This run uses the IHP SG13G2 PDK with a modified .lib file. The gates' delay, capacitance and power values were changed, so the results differ from those of the original IHP SG13G2. The other PDK files (.lef, .gds, wire RC) are unchanged.

**config.mk**
```make
export PLATFORM = ihp-sg13g2
export DESIGN_NAME = norflash_cmd_arbiter_flat
export DESIGN_NICKNAME = d
export VERILOG_FILES = /design/src/rtl/norflash_cmd_arbiter_if.sv /design/src/rtl/norflash_cmd_arbiter.sv /design/src/flat_wrapper.sv
export SDC_FILE = /design/constraint.sdc
export NUM_CORES = 1
export LEC_CHECK = 0
export ABC_AREA = 0
export BUFFER_PORTS_ARGS = -buffer_cell sg13g2_buf_2
export CAP_MARGIN = 20
export CORE_UTILIZATION = 48
export DETAILED_ROUTE_END_ITERATION = 10
export LIB_FILES = /design/modified/sg13g2_stdcell_typ_1p20V_25C.lib
export PLACE_DENSITY_LB_ADDON = 0.15
export SLEW_MARGIN = 0
export SYNTH_ARGS = -nofsm -noshare
export SYNTH_HDL_FRONTEND = slang
export SYNTH_SLANG_ARGS = --single-unit
```
**constraint.sdc**
```tcl
create_clock -name sys_clk -period 1.5 [get_ports sys_clk]
set_input_delay 0.15 -clock sys_clk [delete_from_list [all_inputs] [get_ports sys_clk]]
set_output_delay 0.15 -clock sys_clk [all_outputs]
set_load 0.02 [all_outputs]
```
**src/rtl/norflash_cmd_arbiter_if.sv**
```systemverilog
// Command-side bundle of the NOR flash arbiter: two requester ports plus the
// flash controller strobe/command/completion signals.
interface norflash_cmd_arbiter_if #(
  parameter int unsigned ASIZE = 22,
  parameter int unsigned DSIZE = 8
);
  logic             req0_i;
  logic             req1_i;
  logic [2:0]       cmd0_i;
  logic [2:0]       cmd1_i;
  logic [ASIZE-1:0] addr0_i;
  logic [ASIZE-1:0] addr1_i;
  logic [DSIZE-1:0] wdata0_i;
  logic [DSIZE-1:0] wdata1_i;
  logic             gnt0_o;
  logic             gnt1_o;
  logic             done0_o;
  logic             done1_o;
  logic             err_o;
  logic [DSIZE-1:0] rdata_o;
  logic             busy_o;
  logic             flash_req_o;
  logic [2:0]       sys_cmd_o;
  logic [ASIZE-1:0] sys_rd_addr_o;
  logic [ASIZE-1:0] sys_wr_addr_o;
  logic [DSIZE-1:0] sys_wr_data_o;
  logic             flash_done_i;
  logic [DSIZE-1:0] flash_rdata_i;

  modport slave (
    input  req0_i, req1_i, cmd0_i, cmd1_i, addr0_i, addr1_i, wdata0_i, wdata1_i,
    input  flash_done_i, flash_rdata_i,
    output gnt0_o, gnt1_o, done0_o, done1_o, err_o, rdata_o, busy_o,
    output flash_req_o, sys_cmd_o, sys_rd_addr_o, sys_wr_addr_o, sys_wr_data_o
  );

  modport master (
    output req0_i, req1_i, cmd0_i, cmd1_i, addr0_i, addr1_i, wdata0_i, wdata1_i,
    output flash_done_i, flash_rdata_i,
    input  gnt0_o, gnt1_o, done0_o, done1_o, err_o, rdata_o, busy_o,
    input  flash_req_o, sys_cmd_o, sys_rd_addr_o, sys_wr_addr_o, sys_wr_data_o
  );
endinterface

```
**src/rtl/norflash_cmd_arbiter.sv**
```systemverilog
// Round-robin two-port arbiter and single-operation sequencer in front of the
// SPI NOR flash controller command interface.
module norflash_cmd_arbiter #(
  parameter int unsigned     ASIZE  = 22,
  parameter int unsigned     DSIZE  = 8,
  parameter int unsigned     TO_W   = 24,
  parameter logic [TO_W-1:0] TO_CYC = 24'd12_000_000
) (
  input logic                   sys_clk,
  input logic                   sys_rst,
  norflash_cmd_arbiter_if.slave bus
);

  localparam logic [2:0]      CmdRead  = 3'b000;
  localparam logic [2:0]      CmdWrite = 3'b001;
  localparam logic [2:0]      CmdErase = 3'b010;
  localparam logic [TO_W-1:0] CntOne   = TO_W'(1);
  localparam logic [TO_W-1:0] CntLast  = TO_CYC - CntOne;

  typedef enum logic [1:0] {StIdle, StIssue, StWait, StResp} state_e;

  state_e           r_state;
  logic             r_last;
  logic             r_owner;
  logic [TO_W-1:0]  r_cnt;
  logic             r_gnt0;
  logic             r_gnt1;
  logic             r_done0;
  logic             r_done1;
  logic             r_err;
  logic [DSIZE-1:0] r_rdata;
  logic             r_flash_req;
  logic [2:0]       r_sys_cmd;
  logic [ASIZE-1:0] r_rd_addr;
  logic [ASIZE-1:0] r_wr_addr;
  logic [DSIZE-1:0] r_wr_data;

  logic             w_any;
  logic             w_pick1;
  logic [2:0]       w_cmd;
  logic [ASIZE-1:0] w_addr;
  logic [DSIZE-1:0] w_wdata;
  logic             w_valid;
  logic [ASIZE-1:0] w_erase_addr;

  // On a tie the port that did not win last time is served.
  assign w_any        = bus.req0_i | bus.req1_i;
  assign w_pick1      = bus.req1_i & (~bus.req0_i | ~r_last);
  assign w_cmd        = w_pick1 ? bus.cmd1_i   : bus.cmd0_i;
  assign w_addr       = w_pick1 ? bus.addr1_i  : bus.addr0_i;
  assign w_wdata      = w_pick1 ? bus.wdata1_i : bus.wdata0_i;
  assign w_valid      = (w_cmd == CmdRead) | (w_cmd == CmdWrite) | (w_cmd == CmdErase);
  assign w_erase_addr = {w_addr[ASIZE-1:13], 13'd0};

  always_ff @(posedge sys_clk or posedge sys_rst) begin
    if (sys_rst) begin
      r_state     <= StIdle;
      r_last      <= 1'b1;
      r_owner     <= 1'b0;
      r_cnt       <= '0;
      r_gnt0      <= 1'b0;
      r_gnt1      <= 1'b0;
      r_done0     <= 1'b0;
      r_done1     <= 1'b0;
      r_err       <= 1'b0;
      r_rdata     <= '0;
      r_flash_req <= 1'b0;
      r_sys_cmd   <= '0;
      r_rd_addr   <= '0;
      r_wr_addr   <= '0;
      r_wr_data   <= '0;
    end else begin
      case (r_state)
        StIdle: begin
          if (w_any) begin
            r_owner <= w_pick1;
            r_last  <= w_pick1;
            r_gnt0  <= ~w_pick1;
            r_gnt1  <= w_pick1;
            if (w_valid) begin
              // sys_* are loaded here so they are already valid with the strobe.
              r_state     <= StIssue;
              r_flash_req <= 1'b1;
              r_sys_cmd   <= w_cmd;
              if (w_cmd == CmdRead) begin
                r_rd_addr <= w_addr;
              end else if (w_cmd == CmdWrite) begin
                r_wr_addr <= w_addr;
                r_wr_data <= w_wdata;
              end else begin
                r_wr_addr <= w_erase_addr;
              end
            end else begin
              r_state <= StResp;
            end
          end
        end

        StIssue: begin
          r_gnt0      <= 1'b0;
          r_gnt1      <= 1'b0;
          r_flash_req <= 1'b0;
          r_cnt       <= '0;
          r_state     <= StWait;
        end

        StWait: begin
          if (bus.flash_done_i) begin
            r_state <= StResp;
            r_done0 <= ~r_owner;
            r_done1 <= r_owner;
            r_err   <= 1'b0;
            r_rdata <= (r_sys_cmd == CmdRead) ? bus.flash_rdata_i : '0;
          end else if (r_cnt == CntLast) begin
            r_state <= StResp;
            r_done0 <= ~r_owner;
            r_done1 <= r_owner;
            r_err   <= 1'b1;
            r_rdata <= '0;
          end else begin
            r_cnt <= r_cnt + CntOne;
          end
        end

        StResp: begin
          if (r_done0 | r_done1) begin
            r_done0 <= 1'b0;
            r_done1 <= 1'b0;
            r_err   <= 1'b0;
            r_rdata <= '0;
            r_state <= StIdle;
          end else begin
            // Invalid-command path: grant cycle first, error completion next.
            r_gnt0  <= 1'b0;
            r_gnt1  <= 1'b0;
            r_done0 <= ~r_owner;
            r_done1 <= r_owner;
            r_err   <= 1'b1;
            r_rdata <= '0;
          end
        end

        default: r_state <= StIdle;
      endcase
    end
  end

  assign bus.gnt0_o        = r_gnt0;
  assign bus.gnt1_o        = r_gnt1;
  assign bus.done0_o       = r_done0;
  assign bus.done1_o       = r_done1;
  assign bus.err_o         = r_err;
  assign bus.rdata_o       = r_rdata;
  assign bus.busy_o        = (r_state != StIdle);
  assign bus.flash_req_o   = r_flash_req;
  assign bus.sys_cmd_o     = r_sys_cmd;
  assign bus.sys_rd_addr_o = r_rd_addr;
  assign bus.sys_wr_addr_o = r_wr_addr;
  assign bus.sys_wr_data_o = r_wr_data;

endmodule

```
**src/flat_wrapper.sv**
```systemverilog
// flat-port wrapper written by rule: the top's interface ports become plain ports
module norflash_cmd_arbiter_flat 
#(
  parameter int unsigned     ASIZE  = 22,
  parameter int unsigned     DSIZE  = 8,
  parameter int unsigned     TO_W   = 24,
  parameter logic [TO_W-1:0] TO_CYC = 24'd12_000_000
)
  (sys_clk, sys_rst, bus_req0_i, bus_req1_i, bus_cmd0_i, bus_cmd1_i, bus_addr0_i, bus_addr1_i, bus_wdata0_i, bus_wdata1_i, bus_flash_done_i, bus_flash_rdata_i, bus_gnt0_o, bus_gnt1_o, bus_done0_o, bus_done1_o, bus_err_o, bus_rdata_o, bus_busy_o, bus_flash_req_o, bus_sys_cmd_o, bus_sys_rd_addr_o, bus_sys_wr_addr_o, bus_sys_wr_data_o);
  norflash_cmd_arbiter_if #(.ASIZE(ASIZE), .DSIZE(DSIZE)) bus_i ();
  input logic sys_clk;
  input logic sys_rst;
  input wire logic [$bits(bus_i.req0_i)-1:0] bus_req0_i;
  input wire logic [$bits(bus_i.req1_i)-1:0] bus_req1_i;
  input wire logic [$bits(bus_i.cmd0_i)-1:0] bus_cmd0_i;
  input wire logic [$bits(bus_i.cmd1_i)-1:0] bus_cmd1_i;
  input wire logic [$bits(bus_i.addr0_i)-1:0] bus_addr0_i;
  input wire logic [$bits(bus_i.addr1_i)-1:0] bus_addr1_i;
  input wire logic [$bits(bus_i.wdata0_i)-1:0] bus_wdata0_i;
  input wire logic [$bits(bus_i.wdata1_i)-1:0] bus_wdata1_i;
  input wire logic [$bits(bus_i.flash_done_i)-1:0] bus_flash_done_i;
  input wire logic [$bits(bus_i.flash_rdata_i)-1:0] bus_flash_rdata_i;
  output wire logic [$bits(bus_i.gnt0_o)-1:0] bus_gnt0_o;
  output wire logic [$bits(bus_i.gnt1_o)-1:0] bus_gnt1_o;
  output wire logic [$bits(bus_i.done0_o)-1:0] bus_done0_o;
  output wire logic [$bits(bus_i.done1_o)-1:0] bus_done1_o;
  output wire logic [$bits(bus_i.err_o)-1:0] bus_err_o;
  output wire logic [$bits(bus_i.rdata_o)-1:0] bus_rdata_o;
  output wire logic [$bits(bus_i.busy_o)-1:0] bus_busy_o;
  output wire logic [$bits(bus_i.flash_req_o)-1:0] bus_flash_req_o;
  output wire logic [$bits(bus_i.sys_cmd_o)-1:0] bus_sys_cmd_o;
  output wire logic [$bits(bus_i.sys_rd_addr_o)-1:0] bus_sys_rd_addr_o;
  output wire logic [$bits(bus_i.sys_wr_addr_o)-1:0] bus_sys_wr_addr_o;
  output wire logic [$bits(bus_i.sys_wr_data_o)-1:0] bus_sys_wr_data_o;
  assign bus_i.req0_i = bus_req0_i;
  assign bus_i.req1_i = bus_req1_i;
  assign bus_i.cmd0_i = bus_cmd0_i;
  assign bus_i.cmd1_i = bus_cmd1_i;
  assign bus_i.addr0_i = bus_addr0_i;
  assign bus_i.addr1_i = bus_addr1_i;
  assign bus_i.wdata0_i = bus_wdata0_i;
  assign bus_i.wdata1_i = bus_wdata1_i;
  assign bus_i.flash_done_i = bus_flash_done_i;
  assign bus_i.flash_rdata_i = bus_flash_rdata_i;
  assign bus_gnt0_o = bus_i.gnt0_o;
  assign bus_gnt1_o = bus_i.gnt1_o;
  assign bus_done0_o = bus_i.done0_o;
  assign bus_done1_o = bus_i.done1_o;
  assign bus_err_o = bus_i.err_o;
  assign bus_rdata_o = bus_i.rdata_o;
  assign bus_busy_o = bus_i.busy_o;
  assign bus_flash_req_o = bus_i.flash_req_o;
  assign bus_sys_cmd_o = bus_i.sys_cmd_o;
  assign bus_sys_rd_addr_o = bus_i.sys_rd_addr_o;
  assign bus_sys_wr_addr_o = bus_i.sys_wr_addr_o;
  assign bus_sys_wr_data_o = bus_i.sys_wr_data_o;
  norflash_cmd_arbiter #(.ASIZE(ASIZE), .DSIZE(DSIZE), .TO_W(TO_W), .TO_CYC(TO_CYC)) u_core (.sys_clk(sys_clk), .sys_rst(sys_rst), .bus(bus_i));
endmodule
```
**ihp-sg13g2_excerpts/config.mk**
```make
# From ihp-sg13g2/config.mk (excerpt)
# The design's config.mk overrides what is set with ?=.
export DONT_USE_CELLS += \
sg13g2_lgcp_1 \
sg13g2_sighold \
sg13g2_slgcp_1 \
sg13g2_dfrbp_2
export MIN_ROUTING_LAYER    ?= Metal2
export MAX_ROUTING_LAYER    ?= Metal5
```
**ihp-sg13g2_excerpts/tech.lef**
```lef
# From ihp-sg13g2/lef/sg13g2_tech.lef (excerpt)
LAYER Metal2
  TYPE ROUTING ;
  DIRECTION VERTICAL ;
  PITCH 0.48 ;
  WIDTH 0.20 ;
END Metal2
LAYER Metal3
  TYPE ROUTING ;
  DIRECTION HORIZONTAL ;
  PITCH 0.42 ;
  WIDTH 0.20 ;
END Metal3
LAYER Metal4
  TYPE ROUTING ;
  DIRECTION VERTICAL ;
  PITCH 0.48 ;
  WIDTH 0.20 ;
END Metal4
LAYER Metal5
  TYPE ROUTING ;
  DIRECTION HORIZONTAL ;
  PITCH 0.42 ;
  WIDTH 0.20 ;
END Metal5
# From ihp-sg13g2/lef/sg13g2_stdcell.lef (excerpt)
SITE CoreSite
  CLASS CORE ;
  SIZE 0.48 BY 3.78 ;
END CoreSite
```
**ihp-sg13g2_excerpts/setRC.tcl**
```tcl
# From ihp-sg13g2/setRC.tcl (excerpt)
# Resistance in kohm and capacitance in pF, per um of wire. Final timing uses extracted values instead.
set_layer_rc -layer Metal2 -resistance 2.53519E-03 -capacitance 1.69121E-04
set_layer_rc -layer Metal3 -resistance 1.54329E-03 -capacitance 1.82832E-04
set_layer_rc -layer Metal4 -resistance 6.31424E-04 -capacitance 1.66454E-04
set_layer_rc -layer Metal5 -resistance 6.84051E-04 -capacitance 8.57431E-05
set_wire_rc -signal -resistance 2.07259E-03 -capacitance 1.73072E-04
set_wire_rc -clock -resistance 2.48603E-03 -capacitance 1.44812E-04
```
**ihp-sg13g2_excerpts/modified/cells.lib**
```liberty
/* modified .lib (not the original values) */
/* An excerpt, not the whole library; the values are the modified ones that the flow read. It holds,
   for a selection of cell families, the type with the most total area after synthesis of the first
   run. Some cells of the worst setup path after layout of the first run are included. Some of that
   path's arcs have their delay table, with only the index points near the path's slews and loads.
   Where several tables fit an arc's edges, the slowest sets its delay; tables that set no delay on
   this path are left out. Further tables are examples, with their first few index points only.
   Everything else is left out. */
/* /design/modified/sg13g2_stdcell_typ_1p20V_25C.lib (modified) */
library (sg13g2_stdcell_typ_1p20V_25C) {
  delay_model : table_lookup;
  capacitive_load_unit (1,pf);
  leakage_power_unit : "1pW";
  time_unit : "1ns";
  voltage_unit : "1V";
  nom_voltage : 1.2;
  power_lut_template (POWER_7x7ds1) {
    variable_1 : input_transition_time;
    variable_2 : total_output_net_capacitance;
  }
  lu_table_template (TIMING_DELAY_7x7ds1) {
    variable_1 : input_net_transition;
    variable_2 : total_output_net_capacitance;
  }
  power_lut_template (passive_POWER_7x1ds1) {
    variable_1 : input_transition_time;
  }
  cell (sg13g2_a21oi_1) {
    area : 9.072;
    cell_leakage_power : 119.056;
    pin (Y) {
      direction : "output";
      function : "!((A1*A2)+B1)";
      max_capacitance : 0.3;
      timing () {
        related_pin : "A1";
        timing_sense : negative_unate;
        timing_type : combinational;
        cell_rise (TIMING_DELAY_7x7ds1) {
          index_1 ("0.0186, 0.0966");
          index_2 ("0.001, 0.0234");
          values ( \
            "0.0497248, 0.189425", \
            "0.0770067, 0.223832" \
          );
        }
      }
    }
    pin (A1) {
      direction : "input";
      capacitance : 0.00259197;
      rise_capacitance : 0.00256789;
      fall_capacitance : 0.00261605;
    }
    pin (A2) {
      direction : "input";
      capacitance : 0.00262256;
      rise_capacitance : 0.00266241;
      fall_capacitance : 0.00258272;
    }
    pin (B1) {
      direction : "input";
      capacitance : 0.00247533;
      rise_capacitance : 0.00253597;
      fall_capacitance : 0.0024147;
    }
  }
  cell (sg13g2_and2_1) {
    area : 9.072;
    cell_leakage_power : 71.5572;
    pin (X) {
      direction : "output";
      function : "(A*B)";
      max_capacitance : 0.3;
      timing () {
        related_pin : "A";
        timing_sense : positive_unate;
        timing_type : combinational;
        cell_rise (TIMING_DELAY_7x7ds1) {
          index_1 ("0.0186, 0.0966, 0.174");
          index_2 ("0.001, 0.0234, 0.039");
          values ( \
            "0.0550269, 0.112118, 0.148392", \
            "0.0817444, 0.139643, 0.175854", \
            "0.0992771, 0.157862, 0.19426" \
          );
        }
      }
    }
    pin (A) {
      direction : "input";
      capacitance : 0.00282224;
      rise_capacitance : 0.00282425;
      fall_capacitance : 0.00282022;
    }
    pin (B) {
      direction : "input";
      capacitance : 0.00281509;
      rise_capacitance : 0.00287434;
      fall_capacitance : 0.00275584;
    }
  }
  cell (sg13g2_buf_1) {
    area : 7.2576;
    pin (X) {
      direction : "output";
      function : "A";
      max_capacitance : 0.3;
      timing () {
        related_pin : "A";
        timing_sense : positive_unate;
        timing_type : combinational;
        cell_rise (TIMING_DELAY_7x7ds1) {
          index_1 ("0.174, 0.3294");
          index_2 ("0.039, 0.0648, 0.108");
          values ( \
            "0.15004, 0.200395, 0.284516", \
            "0.17233, 0.222458, 0.30648" \
          );
        }
      }
    }
    pin (A) {
      direction : "input";
      capacitance : 0.00233129;
      rise_capacitance : 0.00236151;
      fall_capacitance : 0.00230107;
    }
  }
  cell (sg13g2_buf_2) {
    area : 9.072;
    cell_leakage_power : 143.421;
    pin (X) {
      direction : "output";
      function : "A";
      max_capacitance : 0.6;
    }
    pin (A) {
      direction : "input";
      capacitance : 0.00269784;
      rise_capacitance : 0.00274289;
      fall_capacitance : 0.00265279;
    }
  }
  cell (sg13g2_dfrbpq_1) {
    area : 48.9888;
    cell_leakage_power : 428.833;
    pin (Q) {
      direction : "output";
      function : "IQ";
      max_capacitance : 0.3;
      timing () {
        related_pin : "CLK";
        timing_sense : non_unate;
        timing_type : rising_edge;
        cell_rise (TIMING_DELAY_7x7ds1) {
          index_1 ("0.0186, 0.0966");
          index_2 ("0.001, 0.0234");
          values ( \
            "0.121923, 0.172814", \
            "0.151229, 0.202568" \
          );
        }
      }
    }
    pin (CLK) {
      direction : "input";
      capacitance : 0.00240962;
      rise_capacitance : 0.00258333;
      fall_capacitance : 0.00220696;
      internal_power () {
        rise_power (passive_POWER_7x1ds1) {
          index_1 ("0.0186, 0.0966");
          values ( \
            "0.00983165, 0.00948784" \
          );
        }
      }
    }
    pin (D) {
      direction : "input";
      capacitance : 0.00123507;
      rise_capacitance : 0.00122629;
      fall_capacitance : 0.00124386;
    }
    pin (RESET_B) {
      direction : "input";
      capacitance : 0.00442539;
      rise_capacitance : 0.00443403;
      fall_capacitance : 0.00441819;
    }
    ff (IQ,IQN) {
      clear : "RESET_B'";
      clocked_on : "CLK";
      next_state : "D";
    }
  }
  cell (sg13g2_inv_1) {
    area : 5.4432;
    cell_leakage_power : 61.1131;
    pin (Y) {
      direction : "output";
      function : "!(A)";
      max_capacitance : 0.3;
      timing () {
        related_pin : "A";
        timing_sense : negative_unate;
        timing_type : combinational;
        cell_rise (TIMING_DELAY_7x7ds1) {
          index_1 ("0.0186, 0.0966, 0.174");
          index_2 ("0.001, 0.0234");
          values ( \
            "0.0172743, 0.0713134", \
            "0.0334601, 0.106998", \
            "0.0415458, 0.135265" \
          );
        }
      }
    }
    pin (A) {
      direction : "input";
      capacitance : 0.00321154;
      rise_capacitance : 0.0032695;
      fall_capacitance : 0.0031536;
    }
  }
  cell (sg13g2_mux2_1) {
    area : 18.144;
    cell_leakage_power : 199.535;
    pin (X) {
      direction : "output";
      function : "(!S*A0)+(S*A1)";
      max_capacitance : 0.3;
      timing () {
        related_pin : "S";
        timing_sense : negative_unate;
        timing_type : combinational;
        when : "(A0 * !A1)";
        cell_fall (TIMING_DELAY_7x7ds1) {
          index_1 ("0.0966, 0.174");
          index_2 ("0.001, 0.0234, 0.039");
          values ( \
            "0.178872, 0.247517, 0.285216", \
            "0.200997, 0.269519, 0.307373" \
          );
        }
      }
      internal_power () {
        related_pin : "S";
        rise_power (POWER_7x7ds1) {
          index_1 ("0.0186, 0.0966, 0.174");
          index_2 ("0.001, 0.0234, 0.039");
          values ( \
            "0.00853216, 0.00888993, 0.00891578", \
            "0.0084463, 0.00878593, 0.00884082", \
            "0.00841698, 0.00869005, 0.00874795" \
          );
        }
      }
    }
    pin (A0) {
      direction : "input";
      capacitance : 0.00272494;
      rise_capacitance : 0.00276655;
      fall_capacitance : 0.00268332;
    }
    pin (A1) {
      direction : "input";
      capacitance : 0.00282692;
      rise_capacitance : 0.00286836;
      fall_capacitance : 0.00278547;
    }
    pin (S) {
      direction : "input";
      capacitance : 0.0049493;
      rise_capacitance : 0.00499466;
      fall_capacitance : 0.00490395;
    }
  }
  cell (sg13g2_nand2_1) {
    area : 7.2576;
    cell_leakage_power : 68.2463;
    pin (Y) {
      direction : "output";
      function : "!(A*B)";
      max_capacitance : 0.3;
      internal_power () {
        related_pin : "B";
        rise_power (POWER_7x7ds1) {
          index_1 ("0.0186, 0.0966, 0.174");
          index_2 ("0.001, 0.0234, 0.039");
          values ( \
            "0.00118925, 0.0012792, 0.00126416", \
            "0.00109625, 0.00119621, 0.00119938", \
            "0.00116717, 0.00115861, 0.00118124" \
          );
        }
      }
    }
    pin (A) {
      direction : "input";
      capacitance : 0.00251076;
      rise_capacitance : 0.00254705;
      fall_capacitance : 0.00247447;
    }
    pin (B) {
      direction : "input";
      capacitance : 0.00259096;
      rise_capacitance : 0.00269355;
      fall_capacitance : 0.00248837;
    }
  }
  cell (sg13g2_nand2_2) {
    area : 10.8864;
    pin (Y) {
      direction : "output";
      function : "!(A*B)";
      max_capacitance : 0.6;
      timing () {
        related_pin : "A";
        timing_sense : negative_unate;
        timing_type : combinational;
        cell_fall (TIMING_DELAY_7x7ds1) {
          index_1 ("0.174, 0.3294, 0.6408");
          index_2 ("0.001, 0.0468, 0.078");
          values ( \
            "0.0477629, 0.162616, 0.21905", \
            "0.060305, 0.207309, 0.273281", \
            "0.0784794, 0.273917, 0.357662" \
          );
        }
      }
    }
    pin (A) {
      direction : "input";
      capacitance : 0.00486471;
      rise_capacitance : 0.00494527;
      fall_capacitance : 0.00478416;
    }
    pin (B) {
      direction : "input";
      capacitance : 0.00497042;
      rise_capacitance : 0.00517851;
      fall_capacitance : 0.00476234;
    }
  }
  cell (sg13g2_nor2_1) {
    area : 7.2576;
    cell_leakage_power : 48.9249;
    pin (Y) {
      direction : "output";
      function : "!(A+B)";
      max_capacitance : 0.3;
    }
    pin (A) {
      direction : "input";
      capacitance : 0.00349678;
      rise_capacitance : 0.00346401;
      fall_capacitance : 0.00352956;
    }
    pin (B) {
      direction : "input";
      capacitance : 0.00335692;
      rise_capacitance : 0.00344169;
      fall_capacitance : 0.00327214;
    }
  }
  cell (sg13g2_nor4_2) {
    area : 21.7728;
    pin (Y) {
      direction : "output";
      function : "!(A+B+C+D)";
      max_capacitance : 0.6;
      timing () {
        related_pin : "A";
        timing_sense : negative_unate;
        timing_type : combinational;
        cell_rise (TIMING_DELAY_7x7ds1) {
          index_1 ("0.0966, 0.174");
          index_2 ("0.001, 0.0468");
          values ( \
            "0.110695, 0.333817", \
            "0.124184, 0.34964" \
          );
        }
      }
    }
    pin (A) {
      direction : "input";
      capacitance : 0.00662271;
      rise_capacitance : 0.0065462;
      fall_capacitance : 0.00669921;
    }
    pin (B) {
      direction : "input";
      capacitance : 0.00657473;
      rise_capacitance : 0.00655478;
      fall_capacitance : 0.00659467;
    }
    pin (C) {
      direction : "input";
      capacitance : 0.00652287;
      rise_capacitance : 0.00655517;
      fall_capacitance : 0.00649057;
    }
    pin (D) {
      direction : "input";
      capacitance : 0.00636407;
      rise_capacitance : 0.00657648;
      fall_capacitance : 0.00615165;
    }
  }
  cell (sg13g2_o21ai_1) {
    area : 9.072;
    cell_leakage_power : 62.0536;
    pin (Y) {
      direction : "output";
      function : "!((A1+A2)*B1)";
      max_capacitance : 0.3;
      timing () {
        related_pin : "A1";
        timing_sense : negative_unate;
        timing_type : combinational;
        cell_rise (TIMING_DELAY_7x7ds1) {
          index_1 ("0.0186, 0.0966");
          index_2 ("0.001, 0.0234, 0.039");
          values ( \
            "0.0614942, 0.205737, 0.304505", \
            "0.0877204, 0.235549, 0.334578" \
          );
        }
      }
    }
    pin (A1) {
      direction : "input";
      capacitance : 0.00377614;
      rise_capacitance : 0.00387988;
      fall_capacitance : 0.00367239;
    }
    pin (A2) {
      direction : "input";
      capacitance : 0.00374147;
      rise_capacitance : 0.00395084;
      fall_capacitance : 0.0035321;
    }
    pin (B1) {
      direction : "input";
      capacitance : 0.00359479;
      rise_capacitance : 0.00369557;
      fall_capacitance : 0.003494;
    }
  }
  cell (sg13g2_or3_1) {
    area : 12.7008;
    cell_leakage_power : 99.9769;
    pin (X) {
      direction : "output";
      function : "(A+B+C)";
      max_capacitance : 0.3;
      timing () {
        related_pin : "A";
        timing_sense : positive_unate;
        timing_type : combinational;
        cell_rise (TIMING_DELAY_7x7ds1) {
          index_1 ("0.0186, 0.0966");
          index_2 ("0.001, 0.0234, 0.039");
          values ( \
            "0.0684298, 0.140129, 0.186461", \
            "0.111769, 0.183886, 0.230176" \
          );
        }
      }
    }
    pin (A) {
      direction : "input";
      capacitance : 0.00223104;
      rise_capacitance : 0.00224014;
      fall_capacitance : 0.00222195;
    }
    pin (B) {
      direction : "input";
      capacitance : 0.00217376;
      rise_capacitance : 0.00220537;
      fall_capacitance : 0.00214216;
    }
    pin (C) {
      direction : "input";
      capacitance : 0.00206665;
      rise_capacitance : 0.00214948;
      fall_capacitance : 0.00198383;
    }
  }
  cell (sg13g2_xnor2_1) {
    area : 14.5152;
    cell_leakage_power : 177.238;
    pin (Y) {
      direction : "output";
      function : "!(A^B)";
      max_capacitance : 0.3;
      timing () {
        related_pin : "A";
        timing_sense : non_unate;
        timing_type : combinational;
        cell_rise (TIMING_DELAY_7x7ds1) {
          index_1 ("0.0186, 0.0966");
          index_2 ("0.001, 0.0234");
          values ( \
            "0.0598357, 0.205057", \
            "0.0901316, 0.240441" \
          );
        }
      }
    }
    pin (A) {
      direction : "input";
      capacitance : 0.0059591;
      rise_capacitance : 0.00599428;
      fall_capacitance : 0.00592392;
    }
    pin (B) {
      direction : "input";
      capacitance : 0.00539361;
      rise_capacitance : 0.00541619;
      fall_capacitance : 0.00537103;
    }
  }
}
```
(results with the modified .lib)
; Cells and area after synthesis of the first run, for the excerpt's cell types
[synth_cells_by_type]
columns = cell, n, area_um2
row1 = dfrbpq_1, 97, 4751.9
row2 = mux2_1, 88, 1596.7
row3 = nand2_1, 40, 290.3
row4 = nor2_1, 32, 232.2
row5 = o21ai_1, 25, 226.8
row6 = and2_1, 16, 145.2
row7 = a21oi_1, 14, 127.0
row8 = xnor2_1, 8, 116.1
row9 = buf_2, 10, 90.7
row10 = nor4_2, 4, 87.1
row11 = inv_1, 14, 76.2
row12 = buf_1, 9, 65.3
row13 = or3_1, 4, 50.8
row14 = nand2_2, 1, 10.9
row15 = other types (19), 69, 785.6
row16 = total, 431, 8652.9

; Worst setup path after layout of the first run, arc by arc
; Extracted parasitics: loads include the wires, and delays are computed at the effective capacitance, not at the whole load.
[layout_path_start]
kind = reg2reg
launch_clk_at_ns = 0.2268
[layout_arcs]
columns = cell, arc, edge_in_out, wire_delay_in_ns, input_slew_ns, fanout, load_pF, arc_delay_ns, out_arrival_ns
row1 = dfrbpq_1, CLK to Q, rise to rise, 0.0000, 0.0240, 4, 0.0160, 0.1580, 0.3848
row2 = nand3_1, B to Y, rise to fall, 0.0002, 0.0571, 4, 0.0240, 0.1653, 0.5502
row3 = nor4_2, A to Y, fall to rise, 0.0004, 0.1690, 4, 0.0226, 0.2296, 0.7802
row4 = nand2_2, A to Y, rise to fall, 0.0002, 0.1991, 3, 0.0127, 0.0804, 0.8608
row5 = o21ai_1, A1 to Y, fall to rise, 0.0001, 0.0596, 3, 0.0187, 0.1906, 1.0515
row6 = buf_1, A to X, rise to rise, 0.0002, 0.1952, 8, 0.0508, 0.1758, 1.2275
row7 = mux2_1, S to X, rise to fall, 0.0003, 0.1482, 1, 0.0033, 0.2006, 1.4283
[layout_capture]
t_arrival_ns = 1.4283
required_ns = 1.6364
path_slack_ns = 0.2081

(results with the modified .lib)
==> metrics.md, run 1 <==
| Metric | Value |
|---|---|
| Clk root buf | buf_4 |
| Die Wd | 169 um |
| TritonCTS clock tree | built |
| Non-Filler Instances | 637 |
| Via density | 5.70 |
| Wire length on Metal3 | 7460 um |
| Slew headroom | 89.3% |
| # diodes | 0 |
| Drt pass-1 iters | 4 |
| Setup TNS | 0 ns |
| Syn nets | 510 |
| Hold WS | 0.128 ns |
| Core Area | 17,700 um2 |
| Max clock buf depth | 2 |
| CP required | 1.64 ns |
| Worst R2R Start | u_core.r_cnt[17] |
| LEAKAGE | 471 nW |
| Max_cap viols | 0 |
| R2R cell count | 6 |
| GRT Total Usage | 8.22% |
| Final Instance Area | 10,600 um2 |
| Share of cells above drive strength 1 | 30.5% |
| Crit Path Max Fanout | 8 |
| Most frequent cells in the layout | 165 x buf_2, 97 x dfrbpq_1, 88 x mux2_1 |
| Seq/Total Area, Yosys | 54.9% |
| Routed Antenna Nets | 0 |
| First-pass GRT wire length | 26,800 um |
| Pins Over Slew Limit | 0 |
| PortBufs | 148 |
| Routed length on Metal2 | 9480 um |
| Max-fanout violation count | 1 |
| Hold Crit Class | in2async |
| Via Count | 3,628 |
| Commonest non-fill, non-tap cell in the layout | buf_2 |
| Cts hold-fix bufs | 0 |
| Total die area | 28,700 um2 |
| HPWL Detailed | 13,900 um |
| TAP cells | 0 |
| Placed instance area | 10,100 um2 |
| Pwr Density | 713 nW/um2 |
| Top-Level Pins | 149 |
| Sink Count | 97 |
| Clk_skew | 0.00482 ns |
| RSZ-0062 raised after global routing | false |
| Clock transition at path regs | 0.02 ns |
| Num rows | 35 |
| P&R area growth vs syn | 23.0% |
| Slew @ Worst Pin | 0.268 ns |
| Routed wl Metal4 | 209 um |
| Routed WL | 17,100 um |
| Antenna violations before repair | 0 |
| Worst setup path category | reg2reg |
| Final Hold Vio Count | 0 |
| Clock buffer count from CTS | 17 |
| Grt ovf | 0 |
| Syn Inst Count | 431 |
| Largest net degree at the start of global routing | 17 |
| Avg WL per Cell | 26.9 um |
| Status | finished with violations |
| Max Freq | 0.774 GHz |
| Syn Area/Cell | 20.1 um2 |
| RR Endpoint | u_core.bus.rdata_o[6] |
| Final worst path period share | 86.1% |
| Die Ht | 169 um |
| Mapped Area | 8650 um2 |
| Min cycle time layout | 1.29 ns |
| Post-synthesis sequential element count | 97 |
| Synth warn | 1 |
| Starting DRT DRC Count | 132 |
| Nets | 703 |
| RePlAce Congestion | 0.577 |
| Startpoint type of the worst setup path | flop |
| Vias in the first global route | 4,030 |
| Finish-stage setup viols | 0 |
| Post-cts resize count | 0 |
| Cell variety after synth | 33 |
| Maximum VDD drop | 0.0106 V |
| # H-tree levels | 4 |
| Post-CTS setup buffers | 0 |
| DP Cell Count | 605 |
| Crit path capture type | flop |
| Initial Util | 48.8% |
| Failing checks | max-fanout violations |
| Flop2flop setup slack | 0.21 ns |
| Critical Path AT | 1.43 ns |
| Residual DRC | 0 |
| Worst-skew pair later-pin latency | 0.23 ns |
==> critical path, stage by stage, from the launching register on <==
cell      delay (ns)
dfrbpq_1        0.16
nand3_1         0.17
nor4_2          0.23
nand2_2         0.08
o21ai_1         0.19
buf_1           0.18
mux2_1          0.20
==> worst max path at each step <==
stage                           from               endpoint  slack, ns  depth (start not counted)
floorplan                    sys_rst     u_core.bus.done0_o      0.004                          1
global placement    u_core.r_cnt[10]  u_core.bus.rdata_o[0]       0.25                          6
detailed placement  u_core.r_cnt[17]  u_core.bus.rdata_o[6]       0.21                          6
CTS                 u_core.r_cnt[17]  u_core.bus.rdata_o[6]       0.21                          6
global route        u_core.r_cnt[17]  u_core.bus.rdata_o[6]       0.09                          6
finish              u_core.r_cnt[17]  u_core.bus.rdata_o[6]       0.21                          6
==> cell usage after synthesis, drive strengths merged <==
| master | number | area share [%] |
|---|---|---|
| nand3b | 2 | 0.29 |
| or4 | 1 | 0.17 |
| nor4 | 6 | 1.3 |
| or2 | 2 | 0.23 |
| nor2b | 7 | 0.73 |
| nor3 | 6 | 0.63 |
| a221oi | 1 | 0.17 |
| and2 | 16 | 1.7 |
| a21oi | 17 | 2.0 |
| mux2 | 88 | 18 |
| or3 | 5 | 0.75 |
| nor2 | 34 | 2.9 |
| buf | 23 | 2.8 |
| xnor2 | 8 | 1.3 |
| nand2 | 41 | 3.5 |
| a21o | 5 | 0.73 |
| inv | 14 | 0.88 |
| xor2 | 4 | 0.67 |
| nand2b | 9 | 0.94 |
| dfrbpq | 97 | 55 |
| nand4 | 9 | 1.1 |
| o21ai | 25 | 2.6 |
| and4 | 1 | 0.17 |
| nand3 | 10 | 1.0 |
==> power by group <==
| group | switching, mW | internal, mW |
|---|---|---|
| Clock | 0.636 | 0.574 |
| Combinational | 1.15 | 0.802 |
| Sequential | 0.297 | 4.12 |
| Total | 2.09 | 5.50 |
==> layer usage <==
layer	global-route usage, %	part of all wire, %	vias up
Metal2	20.6	55	1630
Metal4	0	1.2	0
Metal3	13.0	43	40
Metal1	-	-	1958
Metal5	0	0	-
==> logic make-up after synthesis <==
family,after synthesis,share of synthesized area (%)
buffers and inverters,37,3.67
AO/OA/AOI/OAI,48,5.49
flip-flops,97,54.9
AND/OR/NAND/NOR,149,15.5
multiplexers,88,18.5
XOR/XNOR,12,2.01
==> through the flow <==
stage,setup WS [ns],power (mW),utilization [%]
final,0.208,7.58,60.1
after global routing,0.0942,8.00,60.1
after CTS,0.209,7.67,60.1
after detailed placement,0.209,6.44,57.1
after global placement,0.253,6.39,57.1
after floorplan,0.00383,5.72,-
==> registers in the layout, summed over array words and instances, names as in the netlist <==
signal	flops
u_core.bus.rdata_o	8
u_core.r_state	2
u_core.r_owner	1
u_core.bus.done0_o	1
u_core.bus.sys_cmd_o	3
u_core.bus.gnt0_o	1
u_core.bus.done1_o	1
u_core.bus.err_o	1
u_core.bus.gnt1_o	1
u_core.bus.sys_rd_addr_o	22
u_core.bus.sys_wr_data_o	8
u_core.r_last	1
u_core.bus.sys_wr_addr_o	22
u_core.r_cnt	24
u_core.bus.flash_req_o	1
==> layout make-up <==
type                       instances  area, um2
sequential                        97       4750
timing repair buffer             197       1700
clock buffer                      32        528
fill                             909       7080
multi-input combinational        297       3580
inverter                          14       76.2
Note: power is estimated with default switching activity, not from simulation.
==> inputs of run 2 (changes only) <==
- ABC_AREA: 0 -> 1
- CAP_MARGIN: 20 -> not set
(results with the modified .lib)
==> metrics.md, run 2 <==
| Metric | Value |
|---|---|
| Clk root buf | buf_4 |
| Die Wd | 171 um |
| Core Area | 18,000 um2 |
| Top post-synthesis cells by area | dfrbpq_1 53%, nand2_1 9.6%, o21ai_1 6.5% |
| Max Freq | 0.794 GHz |
| Status | finished with violations |
| Worst-skew pair later-pin latency | 0.23 ns |
| Die Ht | 171 um |
| Final core utilization | 60.6% |
| Seq/Total Area, Yosys | 53.1% |
| Yosys top cell by area | dfrbpq_1 |
| Post-cts resize count | 0 |
| Ys flop type | dfrbpq_1 |
| Buf/Inv on CP | 4 |
| Hold Crit Class | in2reg |
| Slowest stage delay, CP | 0.20 ns |
| # diodes | 0 |
| Largest net degree at the start of global routing | 17 |
| RSZ-0062 raised after global routing | false |
| Grt ovf | 0 |
| Setup TNS | 0 ns |
| HPWL Detailed | 14,800 um |
| Largest register FFs | 24 |
| TritonCTS clock tree | built |
| First-pass GRT wire length | 28,700 um |
| Clock transition at path regs | 0.02 ns |
| Critical Path AT | 1.39 ns |
| Wire length on Metal3 | 7780 um |
| Nets | 861 |
| Max clock buf depth | 2 |
| PortBufs | 148 |
| Commonest non-fill, non-tap cell in the layout | buf_2 |
| Worst-path cell chain | nor2_2 -> inv_1 -> nor3_1 -> nor3_2 -> inv_1 -> nor2_1 -> buf_8 -> buf_1 -> nand2_1 -> o21ai_1 |
| Residual DRC | 0 |
| Syn Inst Count | 588 |
| Crit Path Max Fanout | 8 |
| Crit path max-delay cell type | dfrbpq_1 |
| Clock buffer count from CTS | 17 |
| Tot Pwr | 7.95 mW |
| Antenna violations before repair | 0 |
| Sequential cell area | 4750 um2 |
| Synth top area share | 53.1% |
| Area of the multi-input gates | 3480 um2 |
| Pins Over Slew Limit | 0 |
| Most frequent cells in the layout | 165 x buf_2, 118 x nand2_1, 97 x dfrbpq_1 |
| Share of cells above drive strength 1 | 30.1% |
| Worst setup path category | reg2reg |
| Top cells by count, synth | 118 x nand2_1, 97 x dfrbpq_1, 70 x inv_1 |
| Cts hold-fix bufs | 0 |
| Max_cap viols | 0 |
| Synth warn | 1 |
| Final Hold Vio Count | 0 |
| Drt pass-1 iters | 4 |
| Finish-stage setup viols | 0 |
| Crit path capture type | flop |
| RePlAce Congestion | 0.589 |
| Routed wl Metal4 | 304 um |
| Routed length on Metal2 | 10,200 um |
| Avg WL per Cell | 23.0 um |
| Routed WL | 18,300 um |
| Post-CTS setup buffers | 0 |
| Maximum VDD drop | 0.0128 V |
| Pwr Density | 730 nW/um2 |
| Failing checks | max-fanout violations |
| Via density | 5.46 |
| Initial Util | 49.8% |
| Largest register by flop count | u_core.r_cnt |
| Num rows | 35 |
| # H-tree levels | 4 |
| TAP cells | 0 |
| Final worst path period share | 84.0% |
| Routed Antenna Nets | 0 |
| Min cycle time layout | 1.26 ns |
| Slew headroom | 90.4% |
| Startpoint type of the worst setup path | flop |
| CP top delay family | simple AND/OR/NAND/NOR gates |
| GRT Total Usage | 8.49% |
| LEAKAGE | 469 nW |
| Most frequent CP cell | inv_1 |
| Syn Area/Cell | 15.2 um2 |
| Post-synthesis sequential element count | 97 |
| Top-count cell post-synth | nand2_1 |
| Mapped Area | 8940 um2 |
| P&R area growth vs syn | 21.9% |
| Syn nets | 667 |
| Number of fill cells | 950 |
| Total die area | 29,400 um2 |
| Sink Count | 97 |
| CP required | 1.63 ns |
| Starting DRT DRC Count | 205 |
| Vias in the first global route | 4,504 |
| Cell variety after synth | 27 |
| Top-Level Pins | 149 |
| Max-fanout violation count | 1 |
| Slew @ Worst Pin | 0.241 ns |
| Via Count | 4,340 |
| Clk_skew | 0.00401 ns |
## run 2: cell count changes after synthesis, sizes merged, moves of 23 or more
cell / previous run / this run
inv: 14 / 74
nand2: 41 / 163
o21ai: 25 / 64
nor2: 34 / 57
nand2b: 9 / 33
mux2: 88 / 9
## run 2: worst paths after layout
path | start | to | slack, ns | depth (start not counted)
min in group asynchronous | sys_rst | u_core.r_cnt[19] | 0.17 | 2
max in group asynchronous | sys_rst | u_core.bus.sys_wr_addr_o[19] | 0.89 | 5
hold / removal | bus_flash_rdata_i[0] | u_core.bus.rdata_o[0] | 0.05 | 3
setup reg to reg | u_core.r_state[1] | u_core.bus.sys_rd_addr_o[17] | 0.24 | 10
setup / recovery | u_core.r_state[1] | u_core.bus.sys_rd_addr_o[17] | 0.24 | 10
hold reg to reg | u_core.bus.sys_wr_addr_o[19] | u_core.bus.sys_wr_addr_o[19] | 0.21 | 2
## run 2: kinds of logic after synthesis
group           Yosys count  share of synthesized area (%)
buf+inv                  97                           7.95
mux                       9                           1.83
simple gates            301                           28.5
flops                    97                           53.1
compound gates           84                           8.54
## run 2: report_power, final
group	internal (mW)	total (mW)	switching (mW)
registers	4.19	4.55	0.351
logic	0.616	2.19	1.57
clock network	0.574	1.22	0.641
total	5.38	7.95	2.57
## run 2: worst min-delay path, delay by kind of cell
| family | cells | cell delay (ns) |
|---|---|---|
| buf+inv | 1 | 0.04 |
| compound gates | 1 | 0.03 |
| simple gates | 1 | 0.03 |
## run 2: cell type report
cell class                      instances  share of cell area, %
Clock buffer                           32                   4.85
Multi-Input combinational cell        394                   31.9
Sequential cell                        97                   43.6
Timing Repair Buffer                  198                   15.8
Inverter                               74                   3.80
## run 2: routing by layer
layer   vias up  part of all wire (%)  GRT usage (%)
Metal5        -                     0              0
Metal3       59                    43           13.1
Metal4        0                   1.7              0
Metal1     2328                     -              -
Metal2     1953                    56           21.8
## run 2: per-stage QoR
stage | hold slack [ns] | std cells | cell area [um2] | setup slack, ns
after floorplan | 0.208 | 588 | 8940 | 0.00383
after global placement | 0.209 | 763 | 10400 | 0.296
after detailed placement | 0.211 | 763 | 10400 | 0.226
after CTS | 0.0378 | 795 | 10900 | 0.244
after global routing | 0.0269 | 795 | 10900 | 0.108
final | 0.0491 | 795 | 10900 | 0.240
==> inputs of run 3 (changes only) <==
- ABC_AREA: 1 -> 0
- clock period: 1.5 -> 1.1 ns (I/O delays scaled with it)
(results with the modified .lib)
==> metrics.md, run 3 (synthesis results as in run 1) <==
| Metric | Value |
|---|---|
| Final Hold Vio Count | 0 |
| Critical Path AT | 1.16 ns |
| HPWL Detailed | 13,700 um |
| LEAKAGE | 462 nW |
| Clk root buf | buf_4 |
| # H-tree levels | 4 |
| Placed instance area | 10,200 um2 |
| Slew @ Worst Pin | 0.236 ns |
| RSZ-0062 raised after global routing | false |
| Cts hold-fix bufs | 0 |
| Die Ht | 169 um |
| Drt pass-1 iters | 4 |
| Pwr Density | 966 nW/um2 |
| Clock buffer count from CTS | 17 |
| Most frequent cells in the layout | 172 x buf_2, 96 x dfrbpq_1, 88 x mux2_1 |
| Setup TNS | 0 ns |
| Tot Pwr | 10.4 mW |
| Worst setup path category | reg2reg |
| PortBufs | 148 |
| Routed WL | 16,900 um |
| RePlAce Congestion | 0.570 |
| Clk_skew | 0.00731 ns |
| Grt ovf | 0 |
| Starting DRT DRC Count | 149 |
| TAP cells | 0 |
| Crit Path Max Fanout | 7 |
| Final worst path period share | 94.0% |
| Finish-stage setup viols | 0 |
| Slew headroom | 90.6% |
| Top-Level Pins | 149 |
| Pins Over Slew Limit | 0 |
| Non-Filler Instances | 648 |
| DP Cell Count | 614 |
| Num rows | 35 |
| Startpoint type of the worst setup path | flop |
| Max_cap viols | 0 |
| Max Freq | 0.967 GHz |
| R2R cell count | 6 |
| Failing checks | max-fanout violations |
| Status | finished with violations |
| Sink Count | 97 |
| Routed Antenna Nets | 0 |
| Worst-skew pair later-pin latency | 0.23 ns |
| Vias in the first global route | 4,052 |
| Largest register FFs | 24 |
| Min cycle time layout | 1.03 ns |
| GRT Total Usage | 8.21% |
| Via Count | 3,679 |
| TritonCTS clock tree | built |
| Die Wd | 169 um |
| Total die area | 28,700 um2 |
| Hold Crit Class | in2async |
| Antenna violations before repair | 0 |
| Via density | 5.68 |
| First-pass GRT wire length | 26,600 um |
| Nets | 714 |
| Residual DRC | 0 |
| Crit path capture type | flop |
| Initial Util | 48.8% |
| Share of cells above drive strength 1 | 31.9% |
| Largest register by flop count | u_core.r_cnt |
| CP required | 1.23 ns |
| Final Instance Area | 10,800 um2 |
| P&R area growth vs syn | 24.6% |
| Max clock buf depth | 2 |
| Maximum VDD drop | 0.0189 V |
| Clock transition at path regs | 0.02 ns |
| Commonest non-fill, non-tap cell in the layout | buf_2 |
| # diodes | 0 |
| Largest net degree at the start of global routing | 17 |
| Max-fanout violation count | 1 |
| Avg WL per Cell | 26.1 um |
| Core Area | 17,700 um2 |
## run 3: critical path, stage by stage (launching register included)
cell and delay [ns]:
dfrbpq_1 0.18, nand2b_1 0.08, o21ai_1 0.22, nand4_1 0.13, buf_1 0.10, or3_1 0.15, a21oi_1 0.09
## run 3: power breakdown
part / switching (mW) / internal [mW] / total (mW)
sequential: 0.398 / 5.62 / 6.02
combinational: 1.61 / 1.14 / 2.76
clock: 0.856 / 0.782 / 1.64
## run 3: repair_timing
item / CTS / global route
resized for setup: 0 / 4
endpoints found under the setup margin: 0 / 20
setup buffers: 0 / 2
## run 3: area by class of cell
class	instances	area (um2)
inverter	14	78.0
sequential	97	4750
fill	914	6930
timing repair buffer	208	1830
multi-input combinational	297	3600
clock buffer	32	528
## run 3: per-stage QoR
step | setup slack, ns | util [%] | hold WS (ns)
2_1_floorplan | 0.0808 | - | 0.216
3_3_place_gp | 0.0483 | 57.7 | 0.212
3_5_place_dp | 0.0262 | 57.7 | 0.218
4_1_cts | 0.0212 | 60.7 | 0.0706
5_1_grt | 0.00375 | 60.9 | 0.0577
6_report | 0.0658 | 60.9 | 0.0803
## run 3: metal layers
layer	part of all wire [%]	global-route usage [%]	wire (um)
Metal3	46	13.6	7760
Metal4	0.85	0	144
Metal2	53	19.9	9040
Metal5	0	0	0
## run 3: worst paths after layout
kind | start | to | slack [ns]
hold reg to reg | u_core.bus.sys_wr_addr_o[9] | u_core.bus.sys_wr_addr_o[9] | 0.22
setup reg to reg | u_core.r_state[1] | u_core.r_cnt[19] | 0.07
hold / removal | sys_rst | u_core.r_cnt[14] | 0.08
min in group sys_clk | bus_flash_rdata_i[0] | u_core.bus.rdata_o[0] | 0.11
max in group asynchronous | sys_rst | u_core.bus.sys_wr_addr_o[0] | 0.68
setup / recovery | u_core.r_state[1] | u_core.r_cnt[19] | 0.07
